--- src/rtl/dmem_arbiter_if.sv ---
// Bus bundle between the CPU/DMA requesters, the data-RAM arbiter and the RAM.
// The slave modport is the arbiter's view; master is the requester/RAM side.
interface dmem_arbiter_if #(
   parameter int unsigned ADDR_W = 6,
   parameter int unsigned DATA_W = 32
);
   logic              cpu_req;
   logic              cpu_we;
   logic [31:0]       cpu_addr;
   logic [DATA_W-1:0] cpu_wdata;
   logic [DATA_W-1:0] cpu_rdata;
   logic              cpu_ack;
   logic              cpu_err;

   logic              dma_req;
   logic              dma_we;
   logic [31:0]       dma_addr;
   logic [DATA_W-1:0] dma_wdata;
   logic [DATA_W-1:0] dma_rdata;
   logic              dma_ack;
   logic              dma_err;

   logic              mem_en;
   logic              mem_we;
   logic [ADDR_W-1:0] mem_addr;
   logic [DATA_W-1:0] mem_wdata;
   logic [DATA_W-1:0] mem_rdata;

   modport slave (
      input  cpu_req, cpu_we, cpu_addr, cpu_wdata,
      output cpu_rdata, cpu_ack, cpu_err,
      input  dma_req, dma_we, dma_addr, dma_wdata,
      output dma_rdata, dma_ack, dma_err,
      output mem_en, mem_we, mem_addr, mem_wdata,
      input  mem_rdata
   );

   modport master (
      output cpu_req, cpu_we, cpu_addr, cpu_wdata,
      input  cpu_rdata, cpu_ack, cpu_err,
      output dma_req, dma_we, dma_addr, dma_wdata,
      input  dma_rdata, dma_ack, dma_err,
      input  mem_en, mem_we, mem_addr, mem_wdata,
      output mem_rdata
   );
endinterface

--- src/rtl/dmem_arbiter.sv ---
// Round-robin arbiter sharing one single-port synchronous data RAM between the
// CPU load/store port and the DMA port; pipelined issue, one access per cycle.
module dmem_arbiter #(
   parameter int unsigned ADDR_W = 6,
   parameter int unsigned DATA_W = 32
) (
   input logic           clk,
   input logic           reset,
   dmem_arbiter_if.slave bus
);

   logic ack_cpu_q, ack_cpu_d;
   logic err_cpu_q, err_cpu_d;
   logic rd_cpu_q,  rd_cpu_d;
   logic ack_dma_q, ack_dma_d;
   logic err_dma_q, err_dma_d;
   logic rd_dma_q,  rd_dma_d;
   logic last_dma_q, last_dma_d;

   logic              cpu_elig, dma_elig;
   logic              gnt_cpu, gnt_dma;
   logic              cpu_ok, dma_ok, sel_ok;
   logic              sel_we;
   logic [ADDR_W-1:0] sel_addr;
   logic [DATA_W-1:0] sel_wdata;

   function automatic logic addr_ok(input logic [31:0] addr);
      return (addr[1:0] == 2'b00) && (addr[31:ADDR_W+2] == '0);
   endfunction

   always_comb begin
      // A port in its ack/err cycle still holds req; that is the old request.
      cpu_elig = bus.cpu_req & ~(ack_cpu_q | err_cpu_q);
      dma_elig = bus.dma_req & ~(ack_dma_q | err_dma_q);

      gnt_cpu = cpu_elig & (~dma_elig | last_dma_q);
      gnt_dma = dma_elig & ~gnt_cpu;

      cpu_ok = addr_ok(bus.cpu_addr);
      dma_ok = addr_ok(bus.dma_addr);
      sel_ok = (gnt_cpu & cpu_ok) | (gnt_dma & dma_ok);

      sel_we    = gnt_dma ? bus.dma_we                 : bus.cpu_we;
      sel_addr  = gnt_dma ? bus.dma_addr[ADDR_W+1:2]   : bus.cpu_addr[ADDR_W+1:2];
      sel_wdata = gnt_dma ? bus.dma_wdata              : bus.cpu_wdata;

      ack_cpu_d = gnt_cpu & cpu_ok;
      err_cpu_d = gnt_cpu & ~cpu_ok;
      rd_cpu_d  = gnt_cpu & cpu_ok & ~bus.cpu_we;
      ack_dma_d = gnt_dma & dma_ok;
      err_dma_d = gnt_dma & ~dma_ok;
      rd_dma_d  = gnt_dma & dma_ok & ~bus.dma_we;

      // Invalid wins still count as service for fairness.
      last_dma_d = (gnt_cpu | gnt_dma) ? gnt_dma : last_dma_q;
   end

   always_comb begin
      bus.mem_en    = 1'b0;
      bus.mem_we    = 1'b0;
      bus.mem_addr  = '0;
      bus.mem_wdata = '0;
      if (reset && sel_ok) begin
         bus.mem_en    = 1'b1;
         bus.mem_we    = sel_we;
         bus.mem_addr  = sel_addr;
         bus.mem_wdata = sel_wdata;
      end

      bus.cpu_ack   = ack_cpu_q;
      bus.cpu_err   = err_cpu_q;
      bus.cpu_rdata = rd_cpu_q ? bus.mem_rdata : '0;
      bus.dma_ack   = ack_dma_q;
      bus.dma_err   = err_dma_q;
      bus.dma_rdata = rd_dma_q ? bus.mem_rdata : '0;
   end

   always_ff @(posedge clk or negedge reset) begin
      if (!reset) begin
         ack_cpu_q  <= 1'b0;
         err_cpu_q  <= 1'b0;
         rd_cpu_q   <= 1'b0;
         ack_dma_q  <= 1'b0;
         err_dma_q  <= 1'b0;
         rd_dma_q   <= 1'b0;
         last_dma_q <= 1'b1;
      end else begin
         ack_cpu_q  <= ack_cpu_d;
         err_cpu_q  <= err_cpu_d;
         rd_cpu_q   <= rd_cpu_d;
         ack_dma_q  <= ack_dma_d;
         err_dma_q  <= err_dma_d;
         rd_dma_q   <= rd_dma_d;
         last_dma_q <= last_dma_d;
      end
   end

endmodule

--- src/flat_wrapper.sv ---
// flat-port wrapper written by rule: the top's interface ports become plain ports
module dmem_arbiter_flat 
#(
   parameter int unsigned ADDR_W = 6,
   parameter int unsigned DATA_W = 32
)
  (clk, reset, bus_cpu_req, bus_cpu_we, bus_cpu_addr, bus_cpu_wdata, bus_cpu_rdata, bus_cpu_ack, bus_cpu_err, bus_dma_req, bus_dma_we, bus_dma_addr, bus_dma_wdata, bus_dma_rdata, bus_dma_ack, bus_dma_err, bus_mem_en, bus_mem_we, bus_mem_addr, bus_mem_wdata, bus_mem_rdata);
  dmem_arbiter_if #(.ADDR_W(ADDR_W), .DATA_W(DATA_W)) bus_i ();
  input logic clk;
  input logic reset;
  input wire logic [$bits(bus_i.cpu_req)-1:0] bus_cpu_req;
  input wire logic [$bits(bus_i.cpu_we)-1:0] bus_cpu_we;
  input wire logic [$bits(bus_i.cpu_addr)-1:0] bus_cpu_addr;
  input wire logic [$bits(bus_i.cpu_wdata)-1:0] bus_cpu_wdata;
  output wire logic [$bits(bus_i.cpu_rdata)-1:0] bus_cpu_rdata;
  output wire logic [$bits(bus_i.cpu_ack)-1:0] bus_cpu_ack;
  output wire logic [$bits(bus_i.cpu_err)-1:0] bus_cpu_err;
  input wire logic [$bits(bus_i.dma_req)-1:0] bus_dma_req;
  input wire logic [$bits(bus_i.dma_we)-1:0] bus_dma_we;
  input wire logic [$bits(bus_i.dma_addr)-1:0] bus_dma_addr;
  input wire logic [$bits(bus_i.dma_wdata)-1:0] bus_dma_wdata;
  output wire logic [$bits(bus_i.dma_rdata)-1:0] bus_dma_rdata;
  output wire logic [$bits(bus_i.dma_ack)-1:0] bus_dma_ack;
  output wire logic [$bits(bus_i.dma_err)-1:0] bus_dma_err;
  output wire logic [$bits(bus_i.mem_en)-1:0] bus_mem_en;
  output wire logic [$bits(bus_i.mem_we)-1:0] bus_mem_we;
  output wire logic [$bits(bus_i.mem_addr)-1:0] bus_mem_addr;
  output wire logic [$bits(bus_i.mem_wdata)-1:0] bus_mem_wdata;
  input wire logic [$bits(bus_i.mem_rdata)-1:0] bus_mem_rdata;
  assign bus_i.cpu_req = bus_cpu_req;
  assign bus_i.cpu_we = bus_cpu_we;
  assign bus_i.cpu_addr = bus_cpu_addr;
  assign bus_i.cpu_wdata = bus_cpu_wdata;
  assign bus_cpu_rdata = bus_i.cpu_rdata;
  assign bus_cpu_ack = bus_i.cpu_ack;
  assign bus_cpu_err = bus_i.cpu_err;
  assign bus_i.dma_req = bus_dma_req;
  assign bus_i.dma_we = bus_dma_we;
  assign bus_i.dma_addr = bus_dma_addr;
  assign bus_i.dma_wdata = bus_dma_wdata;
  assign bus_dma_rdata = bus_i.dma_rdata;
  assign bus_dma_ack = bus_i.dma_ack;
  assign bus_dma_err = bus_i.dma_err;
  assign bus_mem_en = bus_i.mem_en;
  assign bus_mem_we = bus_i.mem_we;
  assign bus_mem_addr = bus_i.mem_addr;
  assign bus_mem_wdata = bus_i.mem_wdata;
  assign bus_i.mem_rdata = bus_mem_rdata;
  dmem_arbiter #(.ADDR_W(ADDR_W), .DATA_W(DATA_W)) u_core (.clk(clk), .reset(reset), .bus(bus_i));
endmodule
--- config.mk ---
export PLATFORM = asap7
export DESIGN_NAME = dmem_arbiter_flat
export DESIGN_NICKNAME = d
export VERILOG_FILES = /design/src/rtl/dmem_arbiter_if.sv /design/src/rtl/dmem_arbiter.sv /design/src/flat_wrapper.sv
export SDC_FILE = /design/constraint.sdc
export NUM_CORES = 1
export LEC_CHECK = 0
export BUFFER_PORTS_ARGS = -buffer_cell BUFx2_ASAP7_75t_R
export CAP_MARGIN = 20
export CORE_MARGIN = 3
export CORE_UTILIZATION = 25
export CORNER = BC
export CTS_CLUSTER_DIAMETER = 25
export DETAILED_ROUTE_END_ITERATION = 12
export SETUP_SLACK_MARGIN = 10.0
export SYNTH_ARGS = -nofsm -noshare
export SYNTH_HDL_FRONTEND = slang
export SYNTH_SLANG_ARGS = --single-unit
--- constraint.sdc ---
# times in ps, capacitances in fF
create_clock -name clk -period 365 [get_ports clk]
set_clock_uncertainty 15 [all_clocks]
set_input_delay 36.5 -clock clk [delete_from_list [all_inputs] [get_ports clk]]
set_output_delay 36.5 -clock clk [all_outputs]
set_load 2 [all_outputs]
Word level (Yosys, flattened, before mapping). Index checks and enable logic that the tools add are counted.

Flip-flop bits (word level): 7. Bits in latches: 0. Bits in writable memories: 0. Memory bits (read-only): 0. Memories kept: 0.

Add/subtract/negate cells: 0. Multiply operators: 0. Div/mod/pow operators: 0. Magnitude comparators: 0. Equal/unequal tests: 0. Shift operators: 0. Muxes and demuxes: 9. Bitwise gates (word level): 23. Reduce and logical (&&, ||, !) cells: 7.

Operator list (number): 32-bit two-way mux (4); 24-bit logical NOT (2); 6-bit two-way mux (2); 1-bit AND (10); 1-bit inverter (8); 1-bit OR (5); 2-bit logical NOT (2); 1-bit logical AND (3); 1-bit two-way mux (3).

Logic depth before layout (Yosys ltp). Gate-level depths: netlist of run 1.

Depth after elaboration: 12. Gate-level depth with buffers: 6. Gate-level depth less buffers: 4.

Worst setup path before layout of run 1. No wires, ideal clock.

Path type: register to output. Start: register u_core.ack_cpu_q, in the netlist u_core.bus.cpu_ack. End: output bus_mem_addr[0]. Data arrival time: 165.4 ps. Required time: 313.5 ps. Setup slack: 148.1 ps. Cell stages (with the launch flop): 7. Cells stage by stage: DFFASRHQNx1 NAND3x2 OAI21x1 BUFx6f BUFx6f AO21x1 OA211x2.

Word-level cells in the longest chain between the ends: 10.

RTL lines: from (decl) (line dmem_arbiter.sv:12) `logic ack_cpu_q, ack_cpu_d;`; from (signal assigned) (line dmem_arbiter.sv:88) `ack_cpu_q <= ack_cpu_d;`; 1-bit OR (*) (line dmem_arbiter.sv:33) `cpu_elig = bus.cpu_req & ~(ack_cpu_q | err_cpu_q);`; 1-bit inverter (*) (line dmem_arbiter.sv:33); 1-bit AND (*) (line dmem_arbiter.sv:33); 1-bit AND (*) (line dmem_arbiter.sv:36) `gnt_cpu = cpu_elig & (~dma_elig | last_dma_q);`; 1-bit inverter (line dmem_arbiter.sv:37) `gnt_dma = dma_elig & ~gnt_cpu;`; 1-bit AND (line dmem_arbiter.sv:37); 1-bit AND (line dmem_arbiter.sv:41) `sel_ok = (gnt_cpu & cpu_ok) | (gnt_dma & dma_ok);`; 1-bit OR (line dmem_arbiter.sv:41); 1-bit logical AND (line dmem_arbiter.sv:63) `if (reset && sel_ok) begin`; 6-bit two-way mux (*) (line dmem_arbiter.sv:63); to (decl) (line flat_wrapper.sv:27) `output wire logic [$bits(bus_i.mem_addr)-1:0] bus_mem_addr;`.

Mark *: on every way between the ends. The rest lies on a longest branch, timed or not.

Worst setup path in the final report of run 1.
Start: register u_core.err_dma_q, in the netlist u_core.bus.dma_err. End: output bus_mem_wdata[25].

Word-level cells in the longest chain between the ends: 12.

RTL lines: from (decl) (line dmem_arbiter.sv:16) `logic err_dma_q, err_dma_d;`; from (signal assigned) (line dmem_arbiter.sv:92) `err_dma_q <= err_dma_d;`; 1-bit OR (*) (line dmem_arbiter.sv:34) `dma_elig = bus.dma_req & ~(ack_dma_q | err_dma_q);`; 1-bit inverter (*) (line dmem_arbiter.sv:34); 1-bit AND (*) (line dmem_arbiter.sv:34); 1-bit inverter (line dmem_arbiter.sv:36); 1-bit OR (line dmem_arbiter.sv:36); 1-bit AND (line dmem_arbiter.sv:36); 1-bit inverter (line dmem_arbiter.sv:37); 1-bit AND (line dmem_arbiter.sv:37); 1-bit AND (line dmem_arbiter.sv:41); 1-bit OR (line dmem_arbiter.sv:41); 1-bit logical AND (line dmem_arbiter.sv:63); 32-bit two-way mux (*) (line dmem_arbiter.sv:63); to (decl) (line flat_wrapper.sv:28) `output wire logic [$bits(bus_i.mem_wdata)-1:0] bus_mem_wdata;`.

Marks and branches as above.

==> results of run 1 <==
-- worst max-delay path, stage by stage (launching register included) --
cell         delay (ps)
DFFASRHQNx1          44
AND3x4               35
OAI21x1              43
NOR3x2               58
OA211x2              34
BUFx2                16
-- metal layers --
metal / share of wire / wire, um / track usage / up-vias
M7: 0 / 0 / 0 / -
M6: 0 / 0 / 0 / 0
M5: 0.17 / 306 / 0.0694 / 0
M4: 0.22 / 401 / 0.0825 / 173
M3: 0.35 / 639 / 0.117 / 387
M2: 0.26 / 463 / 0.108 / 1846
M1: - / - / - / 1478
-- synth_stat cells --
master	number
OR3x1	2
TIEHIx1	1
BUFx6f	6
BUFx3	3
AO21x1	40
AND3x4	1
NAND3x2	1
OA21x2	3
OR2x2	3
OR4x1	14
INVx1	10
DFFASRHQNx1	7
OAI21x1	1
BUFx2	24
BUFx12f	1
OA211x2	79
NOR3x2	2
AND2x2	66
-- layout make-up --
type,count,area (sq um),share of cell area
Multi-Input combinational cell,212,21.9,0.455
Timing Repair Buffer,277,20.3,0.422
Sequential cell,7,2.65,0.0553
Tap cell,76,2.22,0.0462
Inverter,10,0.437,0.00911
Tie cell,7,0.306,0.00638
Clock buffer,4,0.292,0.00607
-- where the power goes --
group / switching (mW) / internal (mW) / leakage, nW
clock network: 0.0107 / 0.0144 / 0.174
registers: 0.00228 / 0.0232 / 0.742
logic: 0.0650 / 0.0762 / 31.8
total: 0.0780 / 0.114 / 32.7
-- sequential cells by signal, indices dropped and copies added (netlist names) --
register	flops
u_core.bus.cpu_ack	1
u_core.bus.cpu_err	1
u_core.bus.dma_ack	1
u_core.bus.dma_err	1
u_core.last_dma_q	1
u_core.rd_cpu_q	1
u_core.rd_dma_q	1
-- cells by family after synthesis --
family,Yosys count,synth area share
compound gates,123,0.467
simple gates,89,0.310
buf+inv,44,0.127
flops,7,0.0943
other cells,1,0.00155
-- final timing paths --
check | end | cells after the start | slack, ps | from
worst max-delay path | bus_mem_wdata[25] | 5 | 28 | u_core.bus.dma_err
worst min-delay path | u_core.rd_cpu_q | 1 | 9 | reset
worst max register to register | u_core.rd_dma_q | 4 | 113 | u_core.bus.dma_err
worst min register to register | u_core.last_dma_q | 3 | 63 | u_core.last_dma_q
max in group asynchronous | u_core.last_dma_q | 1 | 281 | reset
min in group clk | u_core.rd_dma_q | 3 | 11 | bus_dma_we
==> metrics.md, run 1 <==
| Metric | Value |
|---|---|
| Outcome | `finished, final reports clean` |
| Die width | `16.6 um` |
| Placed cell area | `47.7 sq um` |
| Crit path kind | `register to output pin` |
| Latest clock arrival within the worst-skew pair | `28 ps` |
| Total track usage | `0.0743` |
| #FFs+latches synth | `7` |
| Slew Limit Fails | `0` |
| Core area | `109 sq um` |
| Sequential share of the synthesized area | `0.0943` |
| Hold slack | `8.78 ps` |
| Yosys cell types | `18` |
| H-tree levels | `1` |
| Clock Sinks | `7` |
| Iter 0 DRT Violations | `234` |
| DRC | `0` |
| Pre-CTS WS | `69.8 ps` |
| Arrival @ worst endpoint | `285 ps` |
| Max Cap Viol | `0` |
| Top Ports | `274` |
| Commonest non-fill, non-tap cell in the layout | `BUFx2` |
| Critical Path Fanout Max | `43` |
| Yosys warning count | `1` |
| Via count | `3884` |
| Post-CTS Hold Fix Bufs | `0` |
| Tmin final | `337 ps` |
| Avg WL per Cell | `3.05 um` |
| Worst path required time | `314 ps` |
| Largest cells by area after synthesis | `OA211x2, AND2x2, AO21x1` |
| Yosys top cell area share | `0.327` |
| Cell taking the most area after synthesis | `OA211x2` |
| Fin area | `48.0 sq um` |
| TritonCTS clock tree | `done` |
| Area growth, synth to finish | `70.6%` |
| DRT antenna net count | `0` |
| Commonest cells after routing, fill and taps aside | `BUFx2, OA211x2, AND2x2` |
| Max-slew headroom | `0.549` |
| Power per cell area | `4000 mW/mm^2` |
| Rows | `38` |
| Routed wire length | `1810 um` |
| Fmax | `2970 MHz` |
| Hold Crit Class | `input port to asynchronous set/reset pin` |
| Share of layout cells above drive strength 1 | `0.843` |
| TritonCTS Buffers | `3` |
| DP Wirelength | `1600 um` |
| Endpoints failing setup | `0` |
| Die area | `276 sq um` |
| Avg Cell Area, Syn | `0.107 sq um` |
| Post-route clock period utilization | `0.923` |
| Cells after synthesis | `264` |
| TritonRoute pass-1 iters | `3` |
| Peak supply drop | `1090 uV` |
| Measured slew at the worst slew-check pin | `144 ps` |
| Diodes inserted | `0` |
| Critical Path Sink Type | `output pin` |
| Clock Tree Buf Depth | `2` |
| Placer Congestion | `0.547` |
| First-pass GRT wire length | `2500 um` |
| Tot Pwr | `192 uW` |
| Post-CTS Setup Bufs | `0` |
| FILL cells | `600` |
| GRT overflow | `0` |
| Worst-path clk slew | `12 ps` |
| Post-cts sizing count | `0` |
| Vias per inst | `6.55` |
| Pin count of the biggest net entering global routing | `48` |
| P_leak | `32.7 nW` |
| Dpl cells | `589` |
| Cell Count, Final, Fillers Out | `593` |
| RSZ-0062 raised after global routing | `no` |
| Initial core utilization | `0.259` |
| Number of global-route vias before repair | `3711` |
| Hold Violations, Final | `0` |
| Final TNS setup | `0 ps` |
| Final core occ | `0.442` |
| Cell area after synthesis | `28.1 sq um` |
| Worst setup margin | `28.1 ps` |
| Clock Root Buffer | `BUFx2` |
| Fin nets | `684` |
| Vert. Die Dim | `16.6 um` |
| PortBufs | `273` |
| CP Launch Type | `register` |
Note: power is estimated with default switching activity, not from simulation.
==> run 2: changes to the inputs <==
- clock period: 365 -> 390 ps (I/O delays scaled with it)
==> run 2 against run 1 <==
  * Final cell count stayed put
  * Setup slack worse by 4.3 ps
  * Global-route usage is 0.14 points lower
  * Hold slack better by 4.1 ps
  * Non-clock buffer count is 1 lower
  * Via count is 0.36% higher
  * Critical path depth is 1 lower
  * Sequential share of layout area hardly changed
  * Clock power is 8% lower
  * Combinational power is 11% lower
  * Wire length is 0.61% higher
  * Register-to-register slack better by 3 ps
  * Critical endpoint is now bus_mem_wdata[31]
==> metrics.md, run 2 (same netlist as run 1, synthesis figures left out) <==
| Metric | Value |
|---|---|
| TritonRoute pass-1 iters | `4` |
| Post-cts sizing count | `0` |
| Arrival @ worst endpoint | `312 ps` |
| Endpoints failing setup | `0` |
| Iter 0 DRT Violations | `155` |
| Top Ports | `274` |
| P_leak | `32.7 nW` |
| Cell Count, Final, Fillers Out | `593` |
| Die width | `16.6 um` |
| PortBufs | `273` |
| DP Wirelength | `1590 um` |
| Measured slew at the worst slew-check pin | `147 ps` |
| GRT overflow | `0` |
| Vias per inst | `6.57` |
| First-pass GRT wire length | `2450 um` |
| Vert. Die Dim | `16.6 um` |
| Area growth, synth to finish | `70.9%` |
| Hold Violations, Final | `0` |
| Power per cell area | `3690 mW/mm^2` |
| Via count | `3898` |
| Commonest cells after routing, fill and taps aside | `BUFx2, OA211x2, AND2x2` |
| TritonCTS Buffers | `3` |
| Tot Pwr | `178 uW` |
| TritonCTS clock tree | `done` |
| Worst-path clk slew | `11 ps` |
| Max-slew headroom | `0.542` |
| Clock Tree Buf Depth | `2` |
| CP Launch Type | `register` |
| Routed length on M3 | `615 um` |
| Tmin final | `366 ps` |
| Clock Sinks | `7` |
| Fin nets | `684` |
| Placer Congestion | `0.544` |
| Fmax | `2730 MHz` |
| Final TNS setup | `0 ps` |
| DRT antenna net count | `0` |
| Commonest non-fill, non-tap cell in the layout | `BUFx2` |
| Initial core utilization | `0.259` |
| Diodes inserted | `0` |
| Pin count of the biggest net entering global routing | `48` |
| Critical Path Sink Type | `output pin` |
| FILL cells | `591` |
| Post-CTS Setup Bufs | `0` |
| Routed wire length | `1820 um` |
| Hold slack | `12.9 ps` |
| Rows | `38` |
| RSZ-0062 raised after global routing | `yes` |
| Hold Crit Class | `input port to asynchronous set/reset pin` |
| M4 routed WL | `411 um` |
| Start point of the critical path | `u_core.last_dma_q` |
| Clock Root Buffer | `BUFx2` |
| H-tree levels | `1` |
| Worst path required time | `336 ps` |
| Slew Limit Fails | `0` |
| R2r setup slk | `116 ps` |
| Post-route clock period utilization | `0.939` |
| Critical Path Fanout Max | `21` |
| Reg2Reg Launch Point | `u_core.last_dma_q` |
| Number of global-route vias before repair | `3685` |
| Dpl cells | `588` |
| Die area | `276 sq um` |
| Latest clock arrival within the worst-skew pair | `27 ps` |
| Avg WL per Cell | `3.07 um` |
| Share of layout cells above drive strength 1 | `0.841` |
| Total track usage | `0.0729` |
| Core area | `109 sq um` |
| DRC | `0` |
| Max Cap Viol | `0` |
| Outcome | `finished, final reports clean` |
| Final core occ | `0.443` |
| Wl on M2 | `462 um` |
| Peak supply drop | `870 uV` |
| Crit path kind | `register to output pin` |
==> run 2: cell types whose count changed in the layout (fill, tap and decap cells not counted), sizes merged <==
cell,previous run,this run
NOR3,2,3
BUF,281,280
==> run 2: stage by stage <==
stage          setup slack, ps  cell area, sq um
6_report                  23.8              48.1
5_1_grt                   8.66              48.1
4_1_cts                   34.1              47.9
3_5_place_dp              63.9              47.6
3_3_place_gp              65.9              47.6
2_1_floorplan              171              28.4
==> run 2: layout make-up <==
type / instances / area (sq um) / share of cell area
Timing Repair Buffer: 276 / 20.2 / 0.419
Tie cell: 7 / 0.306 / 0.00637
Sequential cell: 7 / 2.65 / 0.0552
Tap cell: 76 / 2.22 / 0.0461
Clock buffer: 4 / 0.292 / 0.00606
Inverter: 10 / 0.437 / 0.00910
Multi-Input combinational cell: 213 / 22.0 / 0.458
==> run 2: what timing repair did <==
| item | in CTS | in global routing |
|---|---|---|
| endpoints found under the hold margin | 0 | 0 |
| endpoints found under the setup margin | 0 | 9 |
| hold buffers | 0 | 0 |
==> run 2: metal layers <==
| metal | global-route usage | vias up | part of all wire |
|---|---|---|---|
| M7 | 0 | - | 0 |
| M6 | 0 | 0 | 0 |
| M5 | 0.0774 | 0 | 0.18 |
| M4 | 0.0838 | 180 | 0.23 |
| M3 | 0.110 | 392 | 0.34 |
| M2 | 0.101 | 1846 | 0.25 |
| M1 | - | 1480 | - |
==> run 2: power breakdown <==
group	switching (mW)	internal (mW)
registers	0.00772	0.0218
clock network	0.00984	0.0135
logic	0.0550	0.0697
total	0.0726	0.105
==> run 2: critical path, stage by stage, from the launching register on <==
cell and delay [ps]:
DFFASRHQNx1 74, OAI21x1 66, NOR3x1 76, OA211x2 44, BUFx2 18
==> run 2: final timing paths <==
kind	to	cells after the start
min in group clk	u_core.rd_cpu_q	3
min reg2reg	u_core.last_dma_q	2
min	u_core.bus.cpu_err	1
max reg2reg	u_core.rd_dma_q	3
max	bus_mem_wdata[31]	4
max in group asynchronous	u_core.last_dma_q	1
